===== config.mk =====
export PLATFORM = ihp-sg13g2
export DESIGN_NAME = axi_rr_arbiter_rab
export DESIGN_NICKNAME = d
export VERILOG_FILES = /design/src/rtl/axi_rr_arbiter_rab_pkg.sv /design/src/rtl/axi_rr_pick_rab.sv /design/src/rtl/axi_rr_arbiter_rab.sv
export SDC_FILE = /design/constraint.sdc
export NUM_CORES = 1
export LEC_CHECK = 0
export BUFFER_PORTS_ARGS = -buffer_cell sg13g2_buf_2
export CAP_MARGIN = 20
export CORE_MARGIN = 20
export CORE_UTILIZATION = 31
export CTS_BUF_LIST = sg13g2_buf_2
export DETAILED_ROUTE_END_ITERATION = 10
export PLACE_DENSITY = 0.85
export SLEW_MARGIN = 10
export SYNTH_ARGS = -nofsm -noshare
export SYNTH_HDL_FRONTEND = slang
export SYNTH_SLANG_ARGS = --single-unit

===== constraint.sdc =====
create_clock -name clk -period 1.3 [get_ports clk]
set_clock_uncertainty 0.2 [all_clocks]
set_input_delay 0.065 -clock clk [delete_from_list [all_inputs] [get_ports clk]]
set_output_delay 0.065 -clock clk [all_outputs]
set_load 0.03 [all_outputs]

===== src/rtl/axi_rr_arbiter_rab_pkg.sv =====
// Shared types and helpers for the RAB round-robin arbiter.
// Holds the FSM state enum, the wait counter width and the pointer wrap helper.
package axi_arb_rab_pkg;

   typedef enum logic {
      ARB_IDLE,
      ARB_LOCKED
   } arb_state_e;

   localparam int WAIT_CNT_W = 16;

   function automatic int unsigned rr_next(
      input int unsigned ptr,
      input int unsigned num_req
   );
      return (ptr + 1 >= num_req) ? 0 : ptr + 1;
   endfunction

endpackage


===== src/rtl/axi_rr_pick_rab.sv =====
// Rotating priority encoder: first set bit of req, searching upward from ptr.
// Ports: req (request vector), ptr (start index), found, idx (winner).
module axi_rr_pick_rab
   import axi_arb_rab_pkg::*;
#(
   parameter  int NUM_REQ = 4,
   localparam int IW      = $clog2(NUM_REQ)
) (
   input  logic [NUM_REQ-1:0] req,
   input  logic [IW-1:0]      ptr,
   output logic               found,
   output logic [IW-1:0]      idx
);

   // One extra bit so ptr+k can be compared to NUM_REQ before wrapping.
   logic [IW:0] pos;

   always_comb begin
      found = 1'b0;
      idx   = '0;
      pos   = '0;
      for (int k = 0; k < NUM_REQ; k++) begin
         pos = {1'b0, ptr} + (IW+1)'(k);
         if (pos >= (IW+1)'(NUM_REQ)) begin
            pos = pos - (IW+1)'(NUM_REQ);
         end
         if (!found && req[pos[IW-1:0]]) begin
            found = 1'b1;
            idx   = pos[IW-1:0];
         end
      end
   end

endmodule


===== src/rtl/axi_rr_arbiter_rab.sv =====
// Burst-locked round-robin arbiter sharing one valid/ready channel.
// Ports: clk, rst (async high), valid_in/data_in/last_in/ready_out (up),
//        data_out/last_out/valid_out/ready_in (down), grant_id, busy.
// Optional: AXI_ARB_RAB_WAIT_CNT_EN adds wait_cnt, 16 bits per requester.
module axi_rr_arbiter_rab
   import axi_arb_rab_pkg::*;
#(
   parameter  int NUM_REQ    = 4,
   parameter  int DATA_WIDTH = 64,
   localparam int ID_WIDTH   = $clog2(NUM_REQ)
) (
   input  logic                          clk,
   input  logic                          rst,
   input  logic [NUM_REQ-1:0]            valid_in,
   input  logic [NUM_REQ*DATA_WIDTH-1:0] data_in,
   input  logic [NUM_REQ-1:0]            last_in,
   output logic [NUM_REQ-1:0]            ready_out,
   output logic [DATA_WIDTH-1:0]         data_out,
   output logic                          last_out,
   output logic                          valid_out,
   input  logic                          ready_in,
   output logic [ID_WIDTH-1:0]           grant_id,
   output logic                          busy
`ifdef AXI_ARB_RAB_WAIT_CNT_EN
   ,
   output logic [NUM_REQ*WAIT_CNT_W-1:0] wait_cnt
`endif
);

   arb_state_e          state;
   logic [ID_WIDTH-1:0] rr_ptr;
   logic                pick_found;
   logic [ID_WIDTH-1:0] pick_idx;
   logic                hs;
   logic [ID_WIDTH-1:0] ptr_after;

   axi_rr_pick_rab #(
      .NUM_REQ (NUM_REQ)
   ) u_pick (
      .req   (valid_in),
      .ptr   (rr_ptr),
      .found (pick_found),
      .idx   (pick_idx)
   );

   // Channel mux; everything is held at 0 unless locked to an owner.
   always_comb begin
      valid_out = 1'b0;
      data_out  = '0;
      last_out  = 1'b0;
      ready_out = '0;
      for (int i = 0; i < NUM_REQ; i++) begin
         if (busy && grant_id == ID_WIDTH'(i)) begin
            valid_out    = valid_in[i];
            data_out     = data_in[i*DATA_WIDTH +: DATA_WIDTH];
            last_out     = last_in[i];
            ready_out[i] = ready_in;
         end
      end
   end

   assign hs        = valid_out & ready_in;
   assign ptr_after = ID_WIDTH'(rr_next(32'(grant_id), 32'(NUM_REQ)));

   always_ff @(posedge clk or posedge rst) begin
      if (rst) begin
         state    <= ARB_IDLE;
         rr_ptr   <= '0;
         grant_id <= '0;
         busy     <= 1'b0;
      end else begin
         unique case (state)
            ARB_IDLE: begin
               if (pick_found) begin
                  grant_id <= pick_idx;
                  busy     <= 1'b1;
                  state    <= ARB_LOCKED;
               end
            end
            ARB_LOCKED: begin
               // Only the last beat releases; a stalled owner keeps the lock.
               if (hs && last_out) begin
                  rr_ptr <= ptr_after;
                  busy   <= 1'b0;
                  state  <= ARB_IDLE;
               end
            end
            default: begin
               state <= ARB_IDLE;
               busy  <= 1'b0;
            end
         endcase
      end
   end

`ifdef AXI_ARB_RAB_WAIT_CNT_EN
   logic [WAIT_CNT_W-1:0] cnt [NUM_REQ];

   always_ff @(posedge clk or posedge rst) begin
      if (rst) begin
         for (int i = 0; i < NUM_REQ; i++) begin
            cnt[i] <= '0;
         end
      end else begin
         for (int i = 0; i < NUM_REQ; i++) begin
            if (valid_in[i] &&
                !(busy && grant_id == ID_WIDTH'(i)) &&
                cnt[i] != '1) begin
               cnt[i] <= cnt[i] + 1'b1;
            end
         end
      end
   end

   always_comb begin
      wait_cnt = '0;
      for (int i = 0; i < NUM_REQ; i++) begin
         wait_cnt[i*WAIT_CNT_W +: WAIT_CNT_W] = cnt[i];
      end
   end
`endif

endmodule


===== ihp-sg13g2_excerpts/config.mk =====
# From ihp-sg13g2/config.mk (excerpt)
# A value set with ?= is a default, which the design's own settings replace.
export DONT_USE_CELLS += \
sg13g2_lgcp_1 \
sg13g2_sighold \
sg13g2_slgcp_1 \
sg13g2_dfrbp_2
export IO_PLACER_V ?= Metal2
export IO_PLACER_H ?= Metal3
export CORE_MARGIN ?= 17.5
export PLACE_DENSITY ?= 0.65
export MIN_ROUTING_LAYER    ?= Metal2
export MAX_ROUTING_LAYER    ?= Metal5

===== ihp-sg13g2_excerpts/tech.lef =====
# From ihp-sg13g2/lef/sg13g2_tech.lef (excerpt)
LAYER Metal2
  TYPE ROUTING ;
  DIRECTION VERTICAL ;
  PITCH 0.48 ;
  WIDTH 0.20 ;
END Metal2
LAYER Metal3
  TYPE ROUTING ;
  DIRECTION HORIZONTAL ;
  PITCH 0.42 ;
  WIDTH 0.20 ;
END Metal3
LAYER Metal4
  TYPE ROUTING ;
  DIRECTION VERTICAL ;
  PITCH 0.48 ;
  WIDTH 0.20 ;
END Metal4
LAYER Metal5
  TYPE ROUTING ;
  DIRECTION HORIZONTAL ;
  PITCH 0.42 ;
  WIDTH 0.20 ;
END Metal5
# From ihp-sg13g2/lef/sg13g2_stdcell.lef (excerpt)
SITE CoreSite
  CLASS CORE ;
  SIZE 0.48 BY 3.78 ;
END CoreSite

===== ihp-sg13g2_excerpts/setRC.tcl =====
# From ihp-sg13g2/setRC.tcl (excerpt)
# Resistance in kohm and capacitance in pF, per um of wire. Final timing uses extracted values instead.
set_layer_rc -layer Metal2 -resistance 2.53519E-03 -capacitance 1.69121E-04
set_layer_rc -layer Metal3 -resistance 1.54329E-03 -capacitance 1.82832E-04
set_layer_rc -layer Metal4 -resistance 6.31424E-04 -capacitance 1.66454E-04
set_layer_rc -layer Metal5 -resistance 6.84051E-04 -capacitance 8.57431E-05
set_wire_rc -signal -resistance 2.07259E-03 -capacitance 1.73072E-04
set_wire_rc -clock -resistance 2.48603E-03 -capacitance 1.44812E-04

===== ihp-sg13g2_excerpts/cells.lib =====
/* Excerpt of the cell library that the flow read, with its values unchanged. Cells: for some kinds
   of gate, the type with the most total area after synthesis (run 1). Some cells of the worst setup
   path after layout (run 1) are included. Delay tables are given for some arcs of that path, cut to
   the rows and columns near its slews and loads. Where several tables fit an arc's edges, the
   slowest sets its delay; tables that set no delay on this path are left out. Further tables are
   examples, with their first few index points only. Everything else is left out. */
/* ihp-sg13g2/lib/sg13g2_stdcell_typ_1p20V_25C.lib */
library (sg13g2_stdcell_typ_1p20V_25C) {
  delay_model : table_lookup;
  capacitive_load_unit (1,pf);
  leakage_power_unit : "1pW";
  time_unit : "1ns";
  voltage_unit : "1V";
  nom_temperature : 25;
  nom_voltage : 1.2;
  operating_conditions (sg13g2_stdcell_typ_1p20V_25C) {
    process : 1;
    temperature : 25;
    voltage : 1.2;
  }
  power_lut_template (POWER_7x7ds1) {
    variable_1 : input_transition_time;
    variable_2 : total_output_net_capacitance;
  }
  lu_table_template (TIMING_DELAY_7x7ds1) {
    variable_1 : input_net_transition;
    variable_2 : total_output_net_capacitance;
  }
  cell (sg13g2_a22oi_1) {
    area : 10.8486;
    cell_leakage_power : 138.865;
    pin (Y) {
      direction : "output";
      function : "!((A1*A2)+(B1*B2))";
      max_capacitance : 0.3;
      timing () {
        related_pin : "A1";
        timing_sense : negative_unate;
        timing_type : combinational;
        when : "(A2 * B1)";
        cell_rise (TIMING_DELAY_7x7ds1) {
          index_1 ("0.0186, 0.0966");
          index_2 ("0.001, 0.0234, 0.039");
          values ( \
            "0.0540753, 0.18555, 0.275741", \
            "0.082028, 0.218856, 0.30942" \
          );
        }
      }
      internal_power () {
        related_pin : "B2";
        rise_power (POWER_7x7ds1) {
          index_1 ("0.0186, 0.0966");
          index_2 ("0.001, 0.0234, 0.039");
          values ( \
            "0.00281697, 0.00308297, 0.00307013", \
            "0.0025287, 0.00283682, 0.00290259" \
          );
        }
      }
    }
    pin (A1) {
      direction : "input";
      capacitance : 0.00310361;
      rise_capacitance : 0.00308057;
      fall_capacitance : 0.00312665;
    }
    pin (A2) {
      direction : "input";
      capacitance : 0.00309569;
      rise_capacitance : 0.00314706;
      fall_capacitance : 0.00304433;
    }
    pin (B1) {
      direction : "input";
      capacitance : 0.00303787;
      rise_capacitance : 0.00317505;
      fall_capacitance : 0.0029007;
    }
    pin (B2) {
      direction : "input";
      capacitance : 0.00301539;
      rise_capacitance : 0.00307879;
      fall_capacitance : 0.002952;
    }
  }
  cell (sg13g2_and2_2) {
    area : 10.8864;
    pin (X) {
      direction : "output";
      function : "(A*B)";
      max_capacitance : 0.6;
      timing () {
        related_pin : "B";
        timing_sense : positive_unate;
        timing_type : combinational;
        cell_fall (TIMING_DELAY_7x7ds1) {
          index_1 ("0.0186, 0.0966");
          index_2 ("0.001, 0.0468");
          values ( \
            "0.074497, 0.139171", \
            "0.114146, 0.179688" \
          );
        }
      }
    }
    pin (A) {
      direction : "input";
      capacitance : 0.00253864;
      rise_capacitance : 0.00254264;
      fall_capacitance : 0.00253463;
    }
    pin (B) {
      direction : "input";
      capacitance : 0.00255322;
      rise_capacitance : 0.00261141;
      fall_capacitance : 0.00249503;
    }
  }
  cell (sg13g2_buf_16) {
    area : 45.36;
    pin (X) {
      direction : "output";
      function : "A";
      max_capacitance : 4.8;
      timing () {
        related_pin : "A";
        timing_sense : positive_unate;
        timing_type : combinational;
        cell_fall (TIMING_DELAY_7x7ds1) {
          index_1 ("0.0186, 0.0966");
          index_2 ("0.001, 0.3744, 0.624");
          values ( \
            "0.0631229, 0.12956, 0.165312", \
            "0.100157, 0.167888, 0.203552" \
          );
        }
      }
    }
    pin (A) {
      direction : "input";
      capacitance : 0.0170499;
      rise_capacitance : 0.0173358;
      fall_capacitance : 0.016764;
    }
  }
  cell (sg13g2_dfrbpq_1) {
    area : 48.9888;
    cell_leakage_power : 510.516;
    pin (Q) {
      direction : "output";
      function : "IQ";
      max_capacitance : 0.3;
    }
    pin (CLK) {
      direction : "input";
      capacitance : 0.00276968;
      rise_capacitance : 0.00296935;
      fall_capacitance : 0.00253673;
    }
    pin (D) {
      direction : "input";
      capacitance : 0.00141962;
      rise_capacitance : 0.00140953;
      fall_capacitance : 0.00142972;
    }
    pin (RESET_B) {
      direction : "input";
      capacitance : 0.00508666;
      rise_capacitance : 0.00509659;
      fall_capacitance : 0.00507838;
    }
    ff (IQ,IQN) {
      clear : "RESET_B'";
      clocked_on : "CLK";
      next_state : "D";
    }
  }
  cell (sg13g2_dfrbpq_2) {
    area : 50.8032;
    pin (Q) {
      direction : "output";
      function : "IQ";
      max_capacitance : 0.6;
      timing () {
        related_pin : "CLK";
        timing_sense : non_unate;
        timing_type : rising_edge;
        cell_fall (TIMING_DELAY_7x7ds1) {
          index_1 ("0.0186, 0.0966, 0.174");
          index_2 ("0.001, 0.0468, 0.078");
          values ( \
            "0.166796, 0.229169, 0.264228", \
            "0.204373, 0.266674, 0.301771", \
            "0.229688, 0.291984, 0.327085" \
          );
        }
      }
    }
    pin (CLK) {
      direction : "input";
      capacitance : 0.00277906;
      rise_capacitance : 0.00297907;
      fall_capacitance : 0.00254571;
    }
    pin (D) {
      direction : "input";
      capacitance : 0.00142328;
      rise_capacitance : 0.00141333;
      fall_capacitance : 0.00143324;
    }
    pin (RESET_B) {
      direction : "input";
      capacitance : 0.00513072;
      rise_capacitance : 0.00514108;
      fall_capacitance : 0.00512209;
    }
    ff (IQ,IQN) {
      clear : "RESET_B'";
      clocked_on : "CLK";
      next_state : "D";
    }
  }
  cell (sg13g2_nand2_1) {
    area : 7.2576;
    cell_leakage_power : 81.2456;
    pin (Y) {
      direction : "output";
      function : "!(A*B)";
      max_capacitance : 0.3;
    }
    pin (A) {
      direction : "input";
      capacitance : 0.00288593;
      rise_capacitance : 0.00292764;
      fall_capacitance : 0.00284422;
    }
    pin (B) {
      direction : "input";
      capacitance : 0.00297812;
      rise_capacitance : 0.00309603;
      fall_capacitance : 0.0028602;
    }
  }
}

# Cells and area after synthesis (run 1), for the excerpt's cell types
[synth_cells_by_type]
columns = ["cell_type", "count", "area_um2"]
rows = [
  ["a22oi_1", 131, 1421.2],
  ["nand2_1", 67, 486.3],
  ["dfrbpq_1", 6, 293.9],
  ["buf_16", 1, 45.4],
  ["types not in the excerpt (21)", 75, 758.4],
  ["all cells", 280, 3005.1],
]

# Slew, load and delay along the final worst setup path (run 1)
# Loads are pin plus wire capacitance. Wire resistance can move a delay away from a plain table lookup.
[layout_path_start]
path_kind = "register -> output"
launch_clock_arrival_ns = 0.1546
[layout_arcs]
columns = ["cell_type", "arc", "edge_in_out", "wire_delay_in_ns", "input_transition_ns", "load_cap_pF", "arc_delay_ns", "out_arrival_ns"]
rows = [
  ["dfrbpq_2", "CLK to Q", "rise to fall", 0.0000, 0.0505, 0.0238, 0.2129, 0.3675],
  ["and2_2", "B to X", "fall to fall", 0.0008, 0.0492, 0.0167, 0.1122, 0.4804],
  ["and2_2", "B to X", "fall to fall", 0.0003, 0.0404, 0.0359, 0.1345, 0.6152],
  ["buf_8", "A to X", "fall to fall", 0.0008, 0.0699, 0.0690, 0.1108, 0.7268],
  ["buf_16", "A to X", "fall to fall", 0.0013, 0.0416, 0.0480, 0.0822, 0.8104],
  ["a22oi_1", "A1 to Y", "fall to rise", 0.0010, 0.0252, 0.0110, 0.1151, 0.9265],
  ["nand2_1", "A to Y", "rise to fall", 0.0002, 0.1265, 0.0159, 0.1386, 1.0653],
  ["buf_8", "A to X", "fall to fall", 0.0003, 0.1167, 0.0349, 0.1187, 1.1843],
]
[layout_capture]
arrival_time_ns = 1.1848
t_required_ns = 1.0350
slack_ns = -0.1498

==> impl_metrics.prom, run 1 <==
# TYPE chip_impl_metric gauge
chip_impl_metric{name="clk_path_buf_depth",unit=""} 2
chip_impl_metric{name="ios",unit=""} 340
chip_impl_metric{name="tightestPinTransition",unit="ps"} 244
chip_impl_metric{name="drc",unit=""} 0
chip_impl_info{name="hp-class",value="primary input to register"} 1
chip_impl_metric{name="effective_utilization_at_floorplan",unit="%"} 32.5
chip_impl_metric{name="clkSinkCount",unit=""} 6
chip_impl_info{name="clock_tree.root_cell",value="sg13g2_buf_2"} 1
chip_impl_metric{name="proportion_of_synthesized_chip_area_in_sequential_cells",unit="%"} 9.78
chip_impl_metric{name="max-vdd-ir-drop",unit="mV"} 15.0
chip_impl_metric{name="grt_first_pass_wirelength",unit="um"} 31800
chip_impl_metric{name="synth.avg_cell_area",unit="sq um"} 10.8
chip_impl_info{name="setup_repair_after_global_routing_missed_its_margin",value="true"} 1
chip_impl_metric{name="post-route-util",unit="%"} 92.0
chip_impl_metric{name="drv_cap",unit=""} 0
chip_impl_metric{name="synth_simple_gate_area_share",unit="%"} 23.3
chip_impl_metric{name="synth_largest_type_area_fraction",unit="%"} 47.3
chip_impl_info{name="violations",value="negative setup slack"} 1
chip_impl_metric{name="design.core.area",unit="sq um"} 9250
chip_impl_metric{name="proportion_of_layout_cells_with_a_drive_suffix_above_1",unit="%"} 69.6
chip_impl_metric{name="arrival",unit="ps"} 1180
chip_impl_metric{name="synth_fp_nets",unit=""} 547
chip_impl_metric{name="final_design_area_no_fill",unit="sq um"} 8510
chip_impl_info{name="cts_tree",value="built"} 1
chip_impl_metric{name="core.rowCount",unit=""} 25
chip_impl_metric{name="grtUsageTotal",unit="%"} 15.3
chip_impl_metric{name="pre_cts_slack",unit="ps"} -14.7
chip_impl_info{name="netlist_top_cells_area",value="sg13g2_a22oi_1, sg13g2_nand2_1, sg13g2_dfrbpq_1"} 1
chip_impl_metric{name="htreeDepth",unit=""} 1
chip_impl_metric{name="setup_viol_count_final",unit=""} 67
chip_impl_metric{name="max_clock_freq",unit="MHz"} 690
chip_impl_metric{name="final.min_clock_period",unit="ps"} 1450
chip_impl_metric{name="synthesis.yosys.warnings",unit=""} 1
chip_impl_metric{name="power_per_cell_area",unit="nW/um^2"} 1100
chip_impl_metric{name="cp.required",unit="ps"} 1030
chip_impl_metric{name="synth-xor-area-share",unit="%"} 0.483
chip_impl_info{name="setup.worst_path.start_class",value="register"} 1
chip_impl_metric{name="detailed_place_hpwl",unit="um"} 18700
chip_impl_metric{name="io_buffers",unit=""} 339
chip_impl_metric{name="number_of_global_route_vias_before_repair",unit=""} 3787
chip_impl_metric{name="inserted_clock_buffers",unit=""} 3
chip_impl_metric{name="synth-compound-area-share",unit="%"} 50.6
chip_impl_metric{name="yosysChipArea",unit="sq um"} 3010
chip_impl_metric{name="insertedDiodeCount",unit=""} 0
chip_impl_metric{name="final_net_count",unit=""} 933
chip_impl_metric{name="die_y",unit="um"} 139
chip_impl_info{name="dominant_combinational_cell_family_by_area_after_synthesis",value="compound AO/OA/AOI/OAI gates"} 1
chip_impl_info{name="layout.cells.most_common",value="sg13g2_buf_2"} 1
chip_impl_metric{name="worstPathMaxFanout",unit=""} 8
chip_impl_metric{name="grt_max_degree",unit=""} 9
chip_impl_metric{name="max_slew_margin",unit="%"} 90.3
chip_impl_metric{name="antenna_found_initial",unit=""} 0
chip_impl_metric{name="worst_slack",unit="ps"} -150
chip_impl_metric{name="mappedNetlistArea",unit="sq um"} 3010
chip_impl_metric{name="period_share",unit="%"} 112
chip_impl_info{name="setup.worst_path.class",value="register to primary output"} 1
chip_impl_metric{name="grt-ovfl-total",unit=""} 0
chip_impl_info{name="synth_area_leader_cell",value="sg13g2_a22oi_1"} 1
chip_impl_info{name="cp-end-kind",value="primary output"} 1
chip_impl_metric{name="vias",unit=""} 4615
chip_impl_metric{name="leakage",unit="nW"} 202
chip_impl_metric{name="die-area",unit="sq um"} 19200
chip_impl_metric{name="routed_wire_length_per_instance",unit="um"} 42.2
chip_impl_metric{name="register_to_register_setup_slack",unit="ps"} 10
chip_impl_metric{name="cell_count_after_synthesis",unit=""} 280
chip_impl_metric{name="clk_transition_reported_paths",unit="ps"} 50
chip_impl_metric{name="syn2layout_area_growth",unit="%"} 183
chip_impl_metric{name="hold_violations",unit=""} 0
chip_impl_metric{name="count_of_unique_library_cells_instantiated_by_yosys",unit=""} 25
chip_impl_metric{name="drt.antenna.violating_nets",unit=""} 0
chip_impl_metric{name="detail_route.wirelength",unit="um"} 28000
chip_impl_metric{name="initialDrtViolationCount",unit=""} 687
chip_impl_metric{name="detailed_place.area",unit="sq um"} 6290
chip_impl_metric{name="post_layout_nonfiller_instances",unit=""} 664
chip_impl_metric{name="count_of_state_elements_after_synthesis",unit=""} 6
chip_impl_metric{name="drv_fanout",unit=""} 0
chip_impl_metric{name="worst_skew_pair.late_latency",unit="ps"} 150
chip_impl_metric{name="dieWidth",unit="um"} 139
chip_impl_metric{name="maxSlewViolCount",unit=""} 0
chip_impl_info{name="final_cell_mix",value="sg13g2_buf_2, sg13g2_a22oi_1, sg13g2_buf_8"} 1
chip_impl_info{name="status",value="finished, violations left"} 1
chip_impl_info{name="synth-main-ff-cell",value="sg13g2_dfrbpq_1"} 1
chip_impl_metric{name="gpl.final_weighted_congestion",unit=""} 0.718
chip_impl_metric{name="fin_setup_tns",unit="ps"} -4680
chip_impl_metric{name="floorplan.tapcells",unit=""} 0
chip_impl_metric{name="synthMuxAreaShare",unit="%"} 3.74
chip_impl_metric{name="number_of_cells_after_detailed_placement",unit=""} 643
chip_impl_metric{name="route.detailed.vias_per_inst",unit=""} 6.95
chip_impl_metric{name="dr.pass1.iters",unit=""} 5
==> layout make-up <==
| class | instances | area (sq um) |
|---|---|---|
| timing repair buffer | 410 | 5590 |
| multi-input combinational | 236 | 2540 |
| clock buffer | 3 | 27.2 |
| sequential | 6 | 299 |
| inverter | 9 | 50.8 |
| fill | 216 | 744 |
==> critical path, stage by stage, from the launching register on <==
cell and delay [ps]:
sg13g2_dfrbpq_2 210, sg13g2_and2_2 110, sg13g2_and2_2 130, sg13g2_buf_8 110
sg13g2_buf_16 80, sg13g2_a22oi_1 120, sg13g2_nand2_1 140, sg13g2_buf_8 120
==> path summary, 6_finish.rpt <==
path | startpoint | endpoint | cells past startpoint
max in group asynchronous | rst | rr_ptr[1] | 2
setup / recovery | grant_id[0] | data_out[39] | 7
hold / removal | valid_in[0] | state | 3
setup reg to reg | busy | rr_ptr[0] | 6
min in group asynchronous | rst | busy | 2
hold reg to reg | state | state | 2
==> stage by stage <==
stage	power (mW)	hold slack, ps
6_report	9.35	0.308
2_1_floorplan	3.44	9.18
3_5_place_dp	5.35	104
4_1_cts	7.01	1.11
3_3_place_gp	5.28	89.6
5_1_grt	9.63	23.0
==> metal layers <==
layer   global-route usage, %  routed length [um]  up-vias
Metal5                      0                 122        -
Metal4                  0.193                3810       25
Metal3                   23.8               11400      548
Metal2                   39.3               12700     2166
Metal1                      -                   -     1876
==> logic make-up (layout without fill, tap and decap cells) <==
group | after synthesis | in the layout
AOI/OAI and AO/OA | 140 | 140
muxes | 6 | 6
and+or+nand+nor | 89 | 89
DFF | 6 | 6
buffers and inverters | 38 | 422
xor gates and xnor gates | 1 | 1
==> registers in the layout, summed over array words and instances, names as in the netlist <==
signal,cells
busy,1
state,1
rr_ptr,2
grant_id,2
==> cell usage after synthesis (2+ instances only) <==
library cell       n
sg13g2_a21o_1      2
sg13g2_a21oi_1     4
sg13g2_a221oi_1    2
sg13g2_a22oi_1   131
sg13g2_and2_1     10
sg13g2_buf_1       4
sg13g2_buf_2      20
sg13g2_buf_4       4
sg13g2_dfrbpq_1    6
sg13g2_inv_1       9
sg13g2_mux2_1      4
sg13g2_mux2_2      2
sg13g2_nand2_1    67
sg13g2_nor2_1      2
sg13g2_nor4_1      2
sg13g2_or2_1       2
==> repair_timing <==
item,in CTS,in global routing
hold endpoints to repair,1,0
resized for setup,134,159
setup buffers,13,5
endpoints found under the setup margin,67,69
hold buffers,1,0
pin swaps,22,116
==> power by group <==
| group | switching (mW) | internal [mW] | total [mW] |
|---|---|---|---|
| Sequential | 0.0685 | 0.363 | 0.432 |
| Clock | 0.0474 | 0.0455 | 0.0929 |
| Combinational | 4.07 | 4.76 | 8.83 |
| Total | 4.18 | 5.17 | 9.35 |
(Power assumes the default switching activity.)
==> run 2: changes to the inputs <==
--- a/config.mk
+++ b/config.mk
@@ -12,6 +12,7 @@
 export CTS_BUF_LIST = sg13g2_buf_2
 export DETAILED_ROUTE_END_ITERATION = 10
 export PLACE_DENSITY = 0.85
+export SETUP_SLACK_MARGIN = 0.05
 export SLEW_MARGIN = 10
 export SYNTH_ARGS = -nofsm -noshare
 export SYNTH_HDL_FRONTEND = slang
==> impl_metrics.prom, run 2 (synthesis results as in run 1) <==
# TYPE chip_impl_metric gauge
chip_impl_info{name="status",value="finished, violations left"} 1
chip_impl_metric{name="die_y",unit="um"} 139
chip_impl_metric{name="setup_viol_count_final",unit=""} 68
chip_impl_info{name="setup_repair_after_global_routing_missed_its_margin",value="true"} 1
chip_impl_metric{name="routed_wire_length_per_instance",unit="um"} 44.2
chip_impl_metric{name="pre_cts_slack",unit="ps"} -270
chip_impl_metric{name="floorplan.tapcells",unit=""} 0
chip_impl_info{name="critical-path-top-delay-family",value="simple AND/OR/NAND/NOR gates"} 1
chip_impl_metric{name="final_design_area_no_fill",unit="sq um"} 8520
chip_impl_metric{name="initialDrtViolationCount",unit=""} 748
chip_impl_metric{name="min_delay_path_depth",unit=""} 3
chip_impl_metric{name="maxSlewViolCount",unit=""} 0
chip_impl_metric{name="hold_violations",unit=""} 0
chip_impl_metric{name="vias",unit=""} 4831
chip_impl_metric{name="arrival",unit="ps"} 1160
chip_impl_info{name="setup.worst_path.class",value="register to primary output"} 1
chip_impl_metric{name="design.core.area",unit="sq um"} 9250
chip_impl_metric{name="clk_transition_reported_paths",unit="ps"} 60
chip_impl_metric{name="worst_slack",unit="ps"} -121
chip_impl_metric{name="max_slew_margin",unit="%"} 89.0
chip_impl_metric{name="clk_path_buf_depth",unit=""} 2
chip_impl_metric{name="antenna_found_initial",unit=""} 0
chip_impl_metric{name="syn2layout_area_growth",unit="%"} 183
chip_impl_metric{name="multi_input_area",unit="sq um"} 2560
chip_impl_metric{name="leakage",unit="nW"} 204
chip_impl_metric{name="proportion_of_layout_cells_with_a_drive_suffix_above_1",unit="%"} 69.7
chip_impl_info{name="violations",value="negative setup slack"} 1
chip_impl_metric{name="power_per_cell_area",unit="nW/um^2"} 1090
chip_impl_metric{name="period_share",unit="%"} 109
chip_impl_info{name="setup.worst_path.start_class",value="register"} 1
chip_impl_metric{name="drt.antenna.violating_nets",unit=""} 0
chip_impl_metric{name="grtUsageTotal",unit="%"} 18.1
chip_impl_info{name="layout.cells.most_common",value="sg13g2_buf_2"} 1
chip_impl_metric{name="combined_buffer_and_inverter_count_along_the_critical_path",unit=""} 3
chip_impl_metric{name="dieWidth",unit="um"} 139
chip_impl_metric{name="max_clock_freq",unit="MHz"} 704
chip_impl_metric{name="drc",unit=""} 0
chip_impl_metric{name="detailed_place.area",unit="sq um"} 6370
chip_impl_metric{name="drv_fanout",unit=""} 0
chip_impl_metric{name="die-area",unit="sq um"} 19200
chip_impl_metric{name="clkSinkCount",unit=""} 6
chip_impl_metric{name="report.power.total",unit="mW"} 9.26
chip_impl_metric{name="inserted_clock_buffers",unit=""} 3
chip_impl_metric{name="io_buffers",unit=""} 339
chip_impl_metric{name="core.rowCount",unit=""} 25
chip_impl_metric{name="gpl.final_weighted_congestion",unit=""} 0.685
chip_impl_metric{name="final.hold.worst_slack",unit="ps"} 16.2
chip_impl_info{name="final_cell_mix",value="sg13g2_buf_2, sg13g2_a22oi_1, sg13g2_buf_8"} 1
chip_impl_metric{name="detail_route.wirelength",unit="um"} 29500
chip_impl_metric{name="grt_max_degree",unit=""} 9
chip_impl_info{name="clock_tree.root_cell",value="sg13g2_buf_2"} 1
chip_impl_metric{name="post-route-util",unit="%"} 92.1
chip_impl_metric{name="worst_skew_pair.late_latency",unit="ps"} 160
chip_impl_metric{name="insertedDiodeCount",unit=""} 0
chip_impl_metric{name="number_of_global_route_vias_before_repair",unit=""} 4308
chip_impl_metric{name="timing.critical_path.depth",unit=""} 7
chip_impl_metric{name="grt-ovfl-total",unit=""} 0
chip_impl_metric{name="ios",unit=""} 340
chip_impl_metric{name="effective_utilization_at_floorplan",unit="%"} 32.5
chip_impl_metric{name="fillCellCount",unit=""} 203
chip_impl_info{name="cts_tree",value="built"} 1
chip_impl_metric{name="max-vdd-ir-drop",unit="mV"} 12.9
chip_impl_metric{name="ff2ff_path_depth",unit=""} 6
chip_impl_metric{name="htreeDepth",unit=""} 1
chip_impl_metric{name="final_net_count",unit=""} 937
chip_impl_info{name="hp-class",value="primary input to register"} 1
chip_impl_metric{name="final.min_clock_period",unit="ps"} 1420
chip_impl_metric{name="register_area",unit="sq um"} 299
chip_impl_metric{name="dr.pass1.iters",unit=""} 5
chip_impl_metric{name="route.detailed.vias_per_inst",unit=""} 7.22
chip_impl_metric{name="cp.required",unit="ps"} 1030
chip_impl_info{name="largestRegisters",value="grant_id x2, rr_ptr x2"} 1
chip_impl_metric{name="grt_first_pass_wirelength",unit="um"} 37300
chip_impl_info{name="crit_path_top_delay_cell",value="sg13g2_dfrbpq_2"} 1
chip_impl_info{name="cp_cell_sequence",value="and2_2, and2_2, buf_8, buf_1, a22oi_1, nand2_1, buf_8"} 1
chip_impl_metric{name="worstPathMaxFanout",unit=""} 8
chip_impl_metric{name="slowest_delay",unit="ps"} 200
chip_impl_metric{name="drv_cap",unit=""} 0
chip_impl_info{name="cp-end-kind",value="primary output"} 1
chip_impl_metric{name="tightestPinTransition",unit="ps"} 276
chip_impl_metric{name="detailed_place_hpwl",unit="um"} 19100
run 2: changes by cell type in the layout (fill, tap and decap cells not counted), moves of 2 or more:
cell	previous run	this run
sg13g2_nand2_2	50	53
sg13g2_nand2_1	17	14
sg13g2_buf_4	9	16
sg13g2_buf_1	13	18
sg13g2_buf_16	13	15
sg13g2_buf_8	94	84
run 2: per-stage QoR:
stage / instances / TNS [ps]
after floorplan: 280 / 0
after global placement: 641 / 0
after detailed placement: 643 / -2400
after CTS: 668 / -186
after global routing: 669 / -6510
final: 669 / -3590
run 2: worst paths after layout:
path | slack (ps) | from | end
hold / removal | 20 | valid_in[1] | state
setup reg to reg | -50 | grant_id[1] | busy
setup / recovery | -120 | grant_id[0] | data_out[21]
hold reg to reg | 120 | state | state
min in group asynchronous | 80 | rst | busy
max in group asynchronous | 790 | rst | rr_ptr[1]
run 2: layout make-up:
type | instances | share of cell area [%]
Sequential cell | 6 | 3.51
Timing Repair Buffer | 414 | 65.5
Multi-Input combinational cell | 236 | 30.0
Inverter | 9 | 0.596
Clock buffer | 4 | 0.426
run 2: repair_timing:
item,CTS,global route
pin swaps,77,53
setup buffers,21,1
resized for setup,198,68
endpoints found under the setup margin,69,74
hold buffers,1,0
endpoints found under the hold margin,1,0
run 2: power breakdown:
group          internal (mW)  total [mW]  switching, mW
combinational           4.62        8.72           4.10
clock                 0.0603       0.117         0.0569
sequential             0.362       0.424         0.0616
total                   5.04        9.26           4.22
run 2: metal layers:
layer   track usage (%)  vias to the layer above  wire length (um)
Metal1                -                     1884                 -
Metal2             46.7                     2304             12700
Metal4             3.86                       31              5170
Metal3             25.1                      612             11500
Metal5                0                        -               167
run 2: worst register-to-register path, stage by stage (launching register included):
cell and delay, ps:
sg13g2_dfrbpq_2 220, sg13g2_buf_4 120, sg13g2_mux2_1 200, sg13g2_a22oi_1 190, sg13g2_nor3_2 110, sg13g2_buf_1 100, sg13g2_o21ai_1 90
==> run 3: changes to the inputs <==
--- a/config.mk
+++ b/config.mk
@@ -11,7 +11,7 @@
 export CORE_UTILIZATION = 31
 export CTS_BUF_LIST = sg13g2_buf_2
 export DETAILED_ROUTE_END_ITERATION = 10
-export PLACE_DENSITY = 0.85
+export PLACE_DENSITY = 0.86
 export SETUP_SLACK_MARGIN = 0.05
 export SLEW_MARGIN = 10
 export SYNTH_ARGS = -nofsm -noshare
==> constraint.sdc (replaced) <==
create_clock -name clk -period 1.6 [get_ports clk]
set_clock_uncertainty 0.2 [all_clocks]
set_input_delay 0.08 -clock clk [delete_from_list [all_inputs] [get_ports clk]]
set_output_delay 0.08 -clock clk [all_outputs]
set_load 0.03 [all_outputs]
==> impl_metrics.prom, run 3 (synthesis results as in run 1) <==
# TYPE chip_impl_metric gauge
chip_impl_metric{name="htreeDepth",unit=""} 1
chip_impl_info{name="setup.worst_path.start_class",value="register"} 1
chip_impl_metric{name="report.power.total",unit="mW"} 4.52
chip_impl_metric{name="number_of_cells_after_detailed_placement",unit=""} 641
chip_impl_metric{name="final.min_clock_period",unit="ps"} 1470
chip_impl_metric{name="worst_skew_pair.late_latency",unit="ps"} 140
chip_impl_metric{name="post-route-util",unit="%"} 68.1
chip_impl_metric{name="max_clock_freq",unit="MHz"} 679
chip_impl_metric{name="maxSlewViolCount",unit=""} 0
chip_impl_metric{name="route.detailed.vias_per_inst",unit=""} 6.08
chip_impl_metric{name="cp.required",unit="ps"} 1320
chip_impl_metric{name="detail_route.wirelength",unit="um"} 22500
chip_impl_metric{name="floorplan.tapcells",unit=""} 0
chip_impl_metric{name="drv_cap",unit=""} 0
chip_impl_metric{name="period_share",unit="%"} 92.1
chip_impl_metric{name="grt_max_degree",unit=""} 9
chip_impl_metric{name="final.hold.worst_slack",unit="ps"} 13.6
chip_impl_metric{name="final_net_count",unit=""} 916
chip_impl_info{name="cp-end-kind",value="primary output"} 1
chip_impl_metric{name="slowest_delay",unit="ps"} 220
chip_impl_metric{name="drt.antenna.violating_nets",unit=""} 0
chip_impl_metric{name="gpl.final_weighted_congestion",unit=""} 0.711
chip_impl_metric{name="worst_slack",unit="ps"} 127
chip_impl_metric{name="power_per_cell_area",unit="nW/um^2"} 716
chip_impl_metric{name="grtUsageTotal",unit="%"} 15.0
chip_impl_metric{name="number_of_global_route_vias_before_repair",unit=""} 3675
chip_impl_metric{name="grt_first_pass_wirelength",unit="um"} 30900
chip_impl_metric{name="cts_hold_buf",unit=""} 0
chip_impl_info{name="setup.worst_path.class",value="register to primary output"} 1
chip_impl_metric{name="grt-ovfl-total",unit=""} 0
chip_impl_metric{name="clkSinkCount",unit=""} 6
chip_impl_metric{name="arrival",unit="ps"} 1190
chip_impl_info{name="cp_cell_sequence",value="and2_2, and2_1, buf_8, buf_1, buf_4, a22oi_1, nand2_1, buf_2"} 1
chip_impl_metric{name="worstPathMaxFanout",unit=""} 8
chip_impl_info{name="status",value="finished clean"} 1
chip_impl_metric{name="vias",unit=""} 3933
chip_impl_metric{name="clk_path_buf_depth",unit=""} 2
chip_impl_metric{name="dieWidth",unit="um"} 139
chip_impl_metric{name="detailed_place_hpwl",unit="um"} 20300
chip_impl_metric{name="die-area",unit="sq um"} 19200
chip_impl_metric{name="detailed_place.area",unit="sq um"} 6200
chip_impl_metric{name="insertedDiodeCount",unit=""} 0
chip_impl_info{name="setup_repair_after_global_routing_missed_its_margin",value="false"} 1
chip_impl_metric{name="io_buffers",unit=""} 339
chip_impl_metric{name="dr.pass1.iters",unit=""} 4
chip_impl_metric{name="max_slew_margin",unit="%"} 90.6
chip_impl_info{name="crit_path_top_delay_cell",value="sg13g2_dfrbpq_2"} 1
chip_impl_metric{name="fin_setup_tns",unit="ps"} 0
chip_impl_metric{name="inserted_clock_buffers",unit=""} 3
chip_impl_metric{name="leakage",unit="nW"} 232
chip_impl_metric{name="die_y",unit="um"} 139
chip_impl_metric{name="pre_cts_slack",unit="ps"} 163
chip_impl_metric{name="clk_transition_reported_paths",unit="ps"} 40
chip_impl_metric{name="drc",unit=""} 0
chip_impl_metric{name="effective_utilization_at_floorplan",unit="%"} 32.5
chip_impl_info{name="largestRegisters",value="grant_id x2, rr_ptr x2"} 1
chip_impl_info{name="hp-class",value="primary input to register"} 1
chip_impl_metric{name="proportion_of_layout_cells_with_a_drive_suffix_above_1",unit="%"} 58.1
chip_impl_metric{name="initialDrtViolationCount",unit=""} 435
chip_impl_metric{name="syn2layout_area_growth",unit="%"} 109
chip_impl_metric{name="antenna_found_initial",unit=""} 0
chip_impl_metric{name="core.rowCount",unit=""} 25
chip_impl_info{name="cts_tree",value="built"} 1
chip_impl_metric{name="post_layout_nonfiller_instances",unit=""} 647
chip_impl_metric{name="tightestPinTransition",unit="ps"} 235
chip_impl_metric{name="hold_violations",unit=""} 0
chip_impl_metric{name="drv_fanout",unit=""} 0
chip_impl_info{name="final_cell_mix",value="sg13g2_buf_2, sg13g2_a22oi_1, sg13g2_nand2_1"} 1
chip_impl_info{name="clock_tree.root_cell",value="sg13g2_buf_2"} 1
chip_impl_metric{name="design.core.area",unit="sq um"} 9250
chip_impl_metric{name="setup_viol_count_final",unit=""} 0
chip_impl_metric{name="ios",unit=""} 340
chip_impl_metric{name="final_design_area_no_fill",unit="sq um"} 6300
chip_impl_metric{name="max-vdd-ir-drop",unit="mV"} 12.7
chip_impl_metric{name="routed_wire_length_per_instance",unit="um"} 34.7
chip_impl_info{name="layout.cells.most_common",value="sg13g2_buf_2"} 1
-- run 3: changes by cell type in the layout (fill, tap and decap cells not counted), moves of 2 or more --
cell / delta
sg13g2_and2_1: +3
sg13g2_dfrbpq_1: +2
sg13g2_buf_2: +75
sg13g2_dfrbpq_2: -2
sg13g2_buf_8: -83
sg13g2_nand2_1: +53
sg13g2_buf_16: -15
sg13g2_buf_1: +10
sg13g2_nand2_2: -53
sg13g2_buf_4: -8
sg13g2_and2_2: -3
-- run 3: routing by layer --
layer / vias up / track usage (%) / wire [um]
Metal5: - / 0 / 0
Metal3: 218 / 24.7 / 10900
Metal1: 1835 / - / -
Metal4: 0 / 0.676 / 1480
Metal2: 1880 / 36.1 / 10100
-- run 3: where the power goes --
group / switching [mW] / internal, mW / total, mW
Combinational: 2.58 / 1.53 / 4.11
Clock: 0.0313 / 0.0367 / 0.0682
Sequential: 0.0442 / 0.291 / 0.335
Total: 2.65 / 1.86 / 4.52
-- run 3: worst paths after layout --
path / start / to / slack [ps] / cells past startpoint
setup reg to reg: grant_id[1] / rr_ptr[1] / 200 / 5
min in group asynchronous: rst / grant_id[0] / 50 / 2
hold / removal: valid_in[1] / grant_id[1] / 10 / 3
max in group asynchronous: rst / grant_id[1] / 1130 / 2
setup / recovery: grant_id[0] / data_out[61] / 130 / 8
hold reg to reg: state / state / 120 / 2
-- run 3: critical path, delay by kind of cell, from the launching register on --
family / cells / cell delay [ps]
simple gates: 3 / 310
buf+inv: 4 / 440
flops: 1 / 220
compound gates: 1 / 70
-- run 3: area by class of cell --
type / instances / area (sq um)
sequential: 6 / 296
fill: 525 / 2950
clock buffer: 3 / 27.2
timing repair buffer: 393 / 3570
multi-input combinational: 236 / 2360
inverter: 9 / 49.0
-- run 3: timing repair --
| action | CTS | global route |
|---|---|---|
| hold endpoints to repair | 0 | 0 |
| resized for setup | 3 | 17 |
| pin swaps | 0 | 1 |
| setup endpoints to repair | 22 | 64 |
| setup buffers | 0 | 3 |
